$ cat src/rtl/vga_timing_gen.sv
// -----------------------------------------------------------------------------
// vga_timing_gen
//   Raster timing generator. It walks a pixel position across an H_TOTAL x
//   V_TOTAL raster and presents that position with its blank/sync
//   qualifiers. It also emits frame and vblank strobes and a completed-frame
//   counter, so game logic can update its state during vertical blanking.
//   Default timing is 640x480@60 from a 25 MHz pixel clock. pix_en allows a
//   faster vga_clk, with the raster advancing only on enabled cycles.
//
// Ports
//   vga_clk      in   pixel clock; all logic runs on its rising edge
//   reset        in   synchronous, active-high
//   pix_en       in   advance one pixel on this cycle
//   DrawX        out  current column, 0..H_TOTAL-1
//   DrawY        out  current row,    0..V_TOTAL-1
//   blank        out  1 while (DrawX,DrawY) lies in the visible region
//   hs, vs       out  syncs, level SYNC_POL while active
//   frame_start  out  one-cycle pulse when the raster wraps to (0,0)
//   vblank_start out  one-cycle pulse when the raster reaches (0,V_VISIBLE)
//   frame_count  out  completed-frame counter, wraps 0xFFFF -> 0
// -----------------------------------------------------------------------------
module vga_timing_gen #(
  parameter int unsigned H_VISIBLE = 640,
  parameter int unsigned H_FP      = 16,
  parameter int unsigned H_SYNC    = 96,
  parameter int unsigned H_BP      = 48,
  parameter int unsigned V_VISIBLE = 480,
  parameter int unsigned V_FP      = 10,
  parameter int unsigned V_SYNC    = 2,
  parameter int unsigned V_BP      = 33,
  parameter bit          SYNC_POL  = 1'b0
) (
  input  logic        vga_clk,
  input  logic        reset,
  input  logic        pix_en,
  output logic [9:0]  DrawX,
  output logic [9:0]  DrawY,
  output logic        blank,
  output logic        hs,
  output logic        vs,
  output logic        frame_start,
  output logic        vblank_start,
  output logic [15:0] frame_count
);

  localparam int unsigned H_TOTAL = H_VISIBLE + H_FP + H_SYNC + H_BP;
  localparam int unsigned V_TOTAL = V_VISIBLE + V_FP + V_SYNC + V_BP;

  // The position counters are fixed at 10 bits, so reject larger rasters.
  if (H_TOTAL > 1024 || V_TOTAL > 1024) begin : g_bad_total
    $error("vga_timing_gen: H_TOTAL/V_TOTAL must not exceed 1024");
  end

  localparam logic [9:0] H_LAST     = 10'(H_TOTAL - 1);
  localparam logic [9:0] V_LAST     = 10'(V_TOTAL - 1);
  localparam logic [9:0] V_VIS_LAST = 10'(V_VISIBLE - 1);

  // Region bounds are 11 bits wide, so a bound of exactly 1024 still compares
  // correctly against a zero-extended 10-bit position.
  localparam logic [10:0] H_VIS_END  = 11'(H_VISIBLE);
  localparam logic [10:0] V_VIS_END  = 11'(V_VISIBLE);
  localparam logic [10:0] H_SYNC_LO  = 11'(H_VISIBLE + H_FP);
  localparam logic [10:0] H_SYNC_HI  = 11'(H_VISIBLE + H_FP + H_SYNC);
  localparam logic [10:0] V_SYNC_LO  = 11'(V_VISIBLE + V_FP);
  localparam logic [10:0] V_SYNC_HI  = 11'(V_VISIBLE + V_FP + V_SYNC);

  logic [9:0]  x_q, x_d;
  logic [9:0]  y_q, y_d;
  logic        blank_q, blank_d;
  logic        hs_q, hs_d;
  logic        vs_q, vs_d;
  logic        frame_start_q, frame_start_d;
  logic        vblank_start_q, vblank_start_d;
  logic [15:0] frame_count_q, frame_count_d;

  logic [10:0] x_ext, y_ext;
  logic        h_sync_act, v_sync_act;

  // Qualifiers are computed from the next position. They then register on
  // the same edge as DrawX/DrawY, so every output describes one pixel.
  assign x_ext      = {1'b0, x_d};
  assign y_ext      = {1'b0, y_d};
  assign h_sync_act = (x_ext >= H_SYNC_LO) && (x_ext < H_SYNC_HI);
  assign v_sync_act = (y_ext >= V_SYNC_LO) && (y_ext < V_SYNC_HI);

  always_comb begin
    // NOTE: every signal gets a default before any branch. Without these
    // defaults the synthesis tool would infer latches for paths that skip
    // an assignment.
    x_d            = x_q;
    y_d            = y_q;
    blank_d        = blank_q;
    hs_d           = hs_q;
    vs_d           = vs_q;
    frame_start_d  = 1'b0;
    vblank_start_d = 1'b0;
    frame_count_d  = frame_count_q;

    if (pix_en) begin
      if (x_q == H_LAST) begin
        x_d = '0;
        if (y_q == V_LAST) begin
          y_d           = '0;
          frame_start_d = 1'b1;
          frame_count_d = frame_count_q + 16'd1;
        end else begin
          y_d = y_q + 10'd1;
        end
        // The last visible line is ending, so the next pixel is (0,V_VISIBLE).
        if (y_q == V_VIS_LAST) begin
          vblank_start_d = 1'b1;
        end
      end else begin
        x_d = x_q + 10'd1;
      end

      blank_d = (x_ext < H_VIS_END) && (y_ext < V_VIS_END);
      hs_d    = h_sync_act ? SYNC_POL : ~SYNC_POL;
      vs_d    = v_sync_act ? SYNC_POL : ~SYNC_POL;
    end
  end

  always_ff @(posedge vga_clk) begin
    // NOTE: non-blocking assignments make every flop sample pre-edge values,
    // which avoids simulation races between sequential blocks.
    if (reset) begin
      x_q            <= '0;
      y_q            <= '0;
      blank_q        <= 1'b1;
      hs_q           <= ~SYNC_POL;
      vs_q           <= ~SYNC_POL;
      frame_start_q  <= 1'b0;
      vblank_start_q <= 1'b0;
      frame_count_q  <= '0;
    end else begin
      x_q            <= x_d;
      y_q            <= y_d;
      blank_q        <= blank_d;
      hs_q           <= hs_d;
      vs_q           <= vs_d;
      frame_start_q  <= frame_start_d;
      vblank_start_q <= vblank_start_d;
      frame_count_q  <= frame_count_d;
    end
  end

  assign DrawX        = x_q;
  assign DrawY        = y_q;
  assign blank        = blank_q;
  assign hs           = hs_q;
  assign vs           = vs_q;
  assign frame_start  = frame_start_q;
  assign vblank_start = vblank_start_q;
  assign frame_count  = frame_count_q;

endmodule
$ cat config.mk
export PLATFORM = asap7
export DESIGN_NAME = vga_timing_gen
export DESIGN_NICKNAME = d
export VERILOG_FILES = /design/src/rtl/vga_timing_gen.sv
export SDC_FILE = /design/constraint.sdc
export NUM_CORES = 1
export LEC_CHECK = 0
export BUFFER_PORTS_ARGS = -buffer_cell BUFx2_ASAP7_75t_R
export CAP_MARGIN = 20
export CORE_ASPECT_RATIO = 1.2
export CORE_MARGIN = 3
export CORE_UTILIZATION = 51
export CORNER = BC
export CTS_CLUSTER_DIAMETER = 40
export CTS_CLUSTER_SIZE = 10
export DETAILED_ROUTE_END_ITERATION = 8
export PLACE_DENSITY = 0.78
export SETUP_SLACK_MARGIN = 5.0
export SKIP_CTS_REPAIR_TIMING = 1
export SYNTH_ARGS = -nofsm -noshare
export SYNTH_HDL_FRONTEND = slang
export SYNTH_SLANG_ARGS = --single-unit
$ cat constraint.sdc
# times in ps, capacitances in fF
create_clock -name vga_clk -period 230 [get_ports vga_clk]
set_input_delay 46 -clock vga_clk [delete_from_list [all_inputs] [get_ports vga_clk]]
set_output_delay 46 -clock vga_clk [all_outputs]
set_load 2 [all_outputs]
==> qor_table.md <==
| Quantity | Reported |
|---|---|
| Run status | finished, final reports clean |
| Hold Violations, Final | 0 |
| Synth Cell Area | 31.5 um2 |
| Worst min-delay path startpoint | reset |
| Cell-internal power | 372 uW |
| Final count of negative-setup-slack endpoints | 0 |
| Routability Congestion | 0.546 |
| Average wire per standard cell | 1.89 um |
| Length of routed wiring on M2 | 242 um |
| Hold Crit Endpoint | frame_count[6] |
| Length in cells of the worst reg-to-reg path | 7 |
| Pin count of the biggest net entering global routing | 23 |
| Maximum count of clock buffers along a single path | 2 |
| Iteration-0 DRC count of the detailed router | 94 |
| Kind of start point of the critical path | register |
| Number of register bits inferred by synthesis | 41 |
| Cell count of the worst hold path | 2 |
| Part of the cycle the worst path needs | 96.7% |
| Max Clock Freq | 4500 MHz |
| Highest ir drop seen on vdd | 0.00355 V |
| Areal power density over the cells | 12400 mW/mm2 |
| Initial Utilization | 54.5% |
| Fraction of layout cells with a size suffix above 1 | 41.9% |
| H-tree depth | 2 |
| Number of buffers added by the clock tree synthesis step | 5 |
| Sum of negative setup slack | 0 ps |
| Slew margin rel. | 85.4% |
| Number of routed nets with antenna violations | 0 |
| RSZ-0062 raised after global routing | true |
| End of the worst register-to-register path | frame_count[14] |
| Type of the setup path with the least slack | register to register |
| Portion of total power attributed to the clock network | 40.0% |
| Synthesized area per cell | 0.127 um2 |
| Synth area leaders | DFFHQNx1_ASAP7_75t_R, XNOR2x2_ASAP7_75t_R, INVx1_ASAP7_75t_R, AND3x1_ASAP7_75t_R, OR3x1_ASAP7_75t_R |
| Number of global-route vias before repair | 2353 |
| Count of unresolved DRC violations after routing | 0 |
| CP max FO | 8 |
| Combinational share of power | 4.3% |
| Max-slew violation total from the final report | 0 |
| Proportion of power drawn by flip-flops and latches | 55.7% |
| Number of cells produced by synthesis | 248 |
| Die Area | 192 um2 |
| Clock period minus worst slack | 222 ps |
| Post-detailed-route via-to-cell ratio | 6.31 |
| Seq/Total Area, Yosys | 38.0% |
| FF-to-FF setup slack | 8 ps |
| First-pass GRT wire length | 1.13 mm |
| DR WL M4 | 105 um |
| Final net count | 322 |
| Count of inserted antenna diode cells | 0 |
| Die Width | 13.2 um |
| M3 wire len | 351 um |
| Area share of the largest cell type after synthesis | 38.0% |
| Routed vias | 2398 |
| Clock-pin slew reported for the worst setup and hold paths after clock tree synthesis | 31 ps |
| IO Pins | 44 |
| Cell type with the largest total area after synthesis | DFFHQNx1_ASAP7_75t_R |
| CP Data Required Time | 259 ps |
| Cell variety after synth | 31 |
| Area growth syn-to-layout | 24.3% |
| Die Ht | 14.6 um |
| Clock tree sinks | 41 |
| Worst Path Arrival | 251 ps |
| Post-Syn Nets | 251 |
| CP Capture Type | register |
| GRT Overall Usage | 4.50% |
| Final worst clock skew | 3.64 ps |
| Pin slew with the least headroom to its limit | 46.8 ps |
| CTS tree | built |
| Startpoint of the worst-slack reg-to-reg timing path | DrawX[6] |
| Max-cap viol count | 0 |
| Placeable core region | 57.7 um2 |
| Clock latency reported for the late side of the worst-skew pair | 41 ps |
| DP HPWL | 590 um |
| Utilization after layout | 67.8% |
| Static power due to leakage | 0.0269 uW |
| Net switching power figure | 113 uW |
| Proportion of total power due to net switching | 23.3% |
| Number of iterations in the first detailed-routing pass | 4 |
| Total gr overflow | 0 |
| Root Driver | BUFx2_ASAP7_75t_R |
| Placement Rows | 30 |
| Synth warnings | 1 |
| Final WL | 718 um |
| Count of buffers from port buffering | 43 |
| Class of the most critical hold timing path | input port to register |
-- registers in the layout (all words and copies together) (netlist names) --
signal,count
blank,1
frame_start,1
vs,1
DrawY,10
vblank_start,1
frame_count,16
DrawX,10
hs,1
-- routing by layer --
metal  vias to the layer above  GRT usage [%]  part of all wire [%]
M1                         975              -                     -
M2                        1254           8.12                    34
M3                         145           9.44                    49
M4                          24           3.36                    15
M5                           0          0.881                   2.5
M6                           0              0                     0
M7                           -              0                     0
-- Yosys cell counts --
cell                   n
OAI21x1_ASAP7_75t_R    5
OA211x2_ASAP7_75t_R    1
AO21x1_ASAP7_75t_R    10
AND2x2_ASAP7_75t_R    14
OR5x1_ASAP7_75t_R      8
AND4x2_ASAP7_75t_R     1
NOR3x1_ASAP7_75t_R     4
OA31x2_ASAP7_75t_R     2
BUFx3_ASAP7_75t_R      2
AND5x2_ASAP7_75t_R     1
BUFx2_ASAP7_75t_R      4
OR2x2_ASAP7_75t_R      8
AOI211x1_ASAP7_75t_R   2
AND4x1_ASAP7_75t_R     8
AO221x2_ASAP7_75t_R    1
OA21x2_ASAP7_75t_R     5
OR4x1_ASAP7_75t_R      6
INVx1_ASAP7_75t_R     43
AOI21x1_ASAP7_75t_R    5
INVx4_ASAP7_75t_R      1
AND3x1_ASAP7_75t_R    16
XNOR2x2_ASAP7_75t_R   16
NAND2x1_ASAP7_75t_R    9
INVx2_ASAP7_75t_R      2
NOR2x1_ASAP7_75t_R     8
AND5x1_ASAP7_75t_R     4
DFFHQNx1_ASAP7_75t_R  41
NAND3x1_ASAP7_75t_R    2
OR3x1_ASAP7_75t_R     16
INVx3_ASAP7_75t_R      1
BUFx6f_ASAP7_75t_R     2
-- through the flow --
stage | area [um2] | power [uW] | hold slack [ps] | instances | setup slack, ps
finish | 39.1 | 485 | 24.3 | 380 | 7.55
global route | 39.1 | 492 | 24.6 | 380 | 2.69
CTS | 38.9 | 485 | 23.2 | 378 | 7.41
detailed placement | 38.0 | 302 | 41.1 | 370 | 0.416
global placement | 38.0 | 302 | 40.6 | 370 | 2.45
floorplan | 31.6 | 296 | 39.2 | 248 | 6.69
-- cells by family after synthesis --
logic type             share of synthesized area, %
AND/OR/NAND/NOR                                33.1
buffers and inverters                          9.27
flip-flops                                     38.0
AO/OA/AOI/OAI                                  11.5
XOR/XNOR                                       8.16
-- power by group through the flow --
stage / combinational, uW / clock, uW / sequential, uW
6_report: 20.7 / 194 / 270
5_1_grt: 21.9 / 199 / 270
4_1_cts: 20.9 / 194 / 270
3_5_place_dp: 20.8 / 0 / 281
3_3_place_gp: 20.7 / 0 / 281
2_1_floorplan: 14.8 / 0 / 281
-- critical path, stage by stage, from the launching register on --
cell                  delay, ps
DFFHQNx1_ASAP7_75t_R         49
AND2x2_ASAP7_75t_R           21
AND5x2_ASAP7_75t_R           38
AND4x2_ASAP7_75t_R           34
BUFx3_ASAP7_75t_R            16
NAND2x1_ASAP7_75t_R          12
OR3x1_ASAP7_75t_R            26
AOI211x1_ASAP7_75t_R         11
-- final cells by class --
class | instances | area, um2
clock buffer | 6 | 0.802
clock inverter | 2 | 0.175
fill | 316 | 18.6
inverter | 47 | 2.16
multi-input combinational | 152 | 16.6
sequential | 41 | 12.0
tap | 60 | 1.75
timing repair buffer | 72 | 5.67
-- worst max path at each step --
stage	from	end	slack (ps)
2_1_floorplan	DrawY[6]	frame_count[15]	7
4_1_cts	DrawX[6]	frame_count[14]	7
6_report	DrawX[6]	frame_count[14]	8
3_3_place_gp	pix_en	hs	2
3_5_place_dp	pix_en	hs	0.4
5_1_grt	DrawX[6]	frame_count[14]	3
-- layout by cell type (no fill, tap or decap), types with 2 or more instances in the layout --
| cell | synthesis | final |
|---|---|---|
| BUFx2_ASAP7_75t_R | 4 | 48 |
| BUFx3_ASAP7_75t_R | 2 | 29 |
| NOR2x1_ASAP7_75t_R | 8 | 8 |
| AND3x1_ASAP7_75t_R | 16 | 16 |
| OR5x1_ASAP7_75t_R | 8 | 8 |
| OR2x2_ASAP7_75t_R | 8 | 8 |
| INVx2_ASAP7_75t_R | 2 | 2 |
| XNOR2x2_ASAP7_75t_R | 16 | 16 |
| AND4x2_ASAP7_75t_R | 1 | 2 |
| INVx1_ASAP7_75t_R | 43 | 43 |
| AO21x1_ASAP7_75t_R | 10 | 10 |
| OR3x1_ASAP7_75t_R | 16 | 16 |
| OAI21x1_ASAP7_75t_R | 5 | 5 |
| NAND3x1_ASAP7_75t_R | 2 | 2 |
| OR4x1_ASAP7_75t_R | 6 | 6 |
| INVx3_ASAP7_75t_R | 1 | 2 |
| NAND2x1_ASAP7_75t_R | 9 | 9 |
| AND5x1_ASAP7_75t_R | 4 | 4 |
| OA21x2_ASAP7_75t_R | 5 | 5 |
| AND2x2_ASAP7_75t_R | 14 | 14 |
| AOI21x1_ASAP7_75t_R | 5 | 5 |
| DFFHQNx1_ASAP7_75t_R | 41 | 41 |
| NOR3x1_ASAP7_75t_R | 4 | 4 |
| OA31x2_ASAP7_75t_R | 2 | 2 |
| AOI211x1_ASAP7_75t_R | 2 | 2 |
| AND4x1_ASAP7_75t_R | 8 | 7 |
No activity file was read; power rests on OpenSTA's default activity.
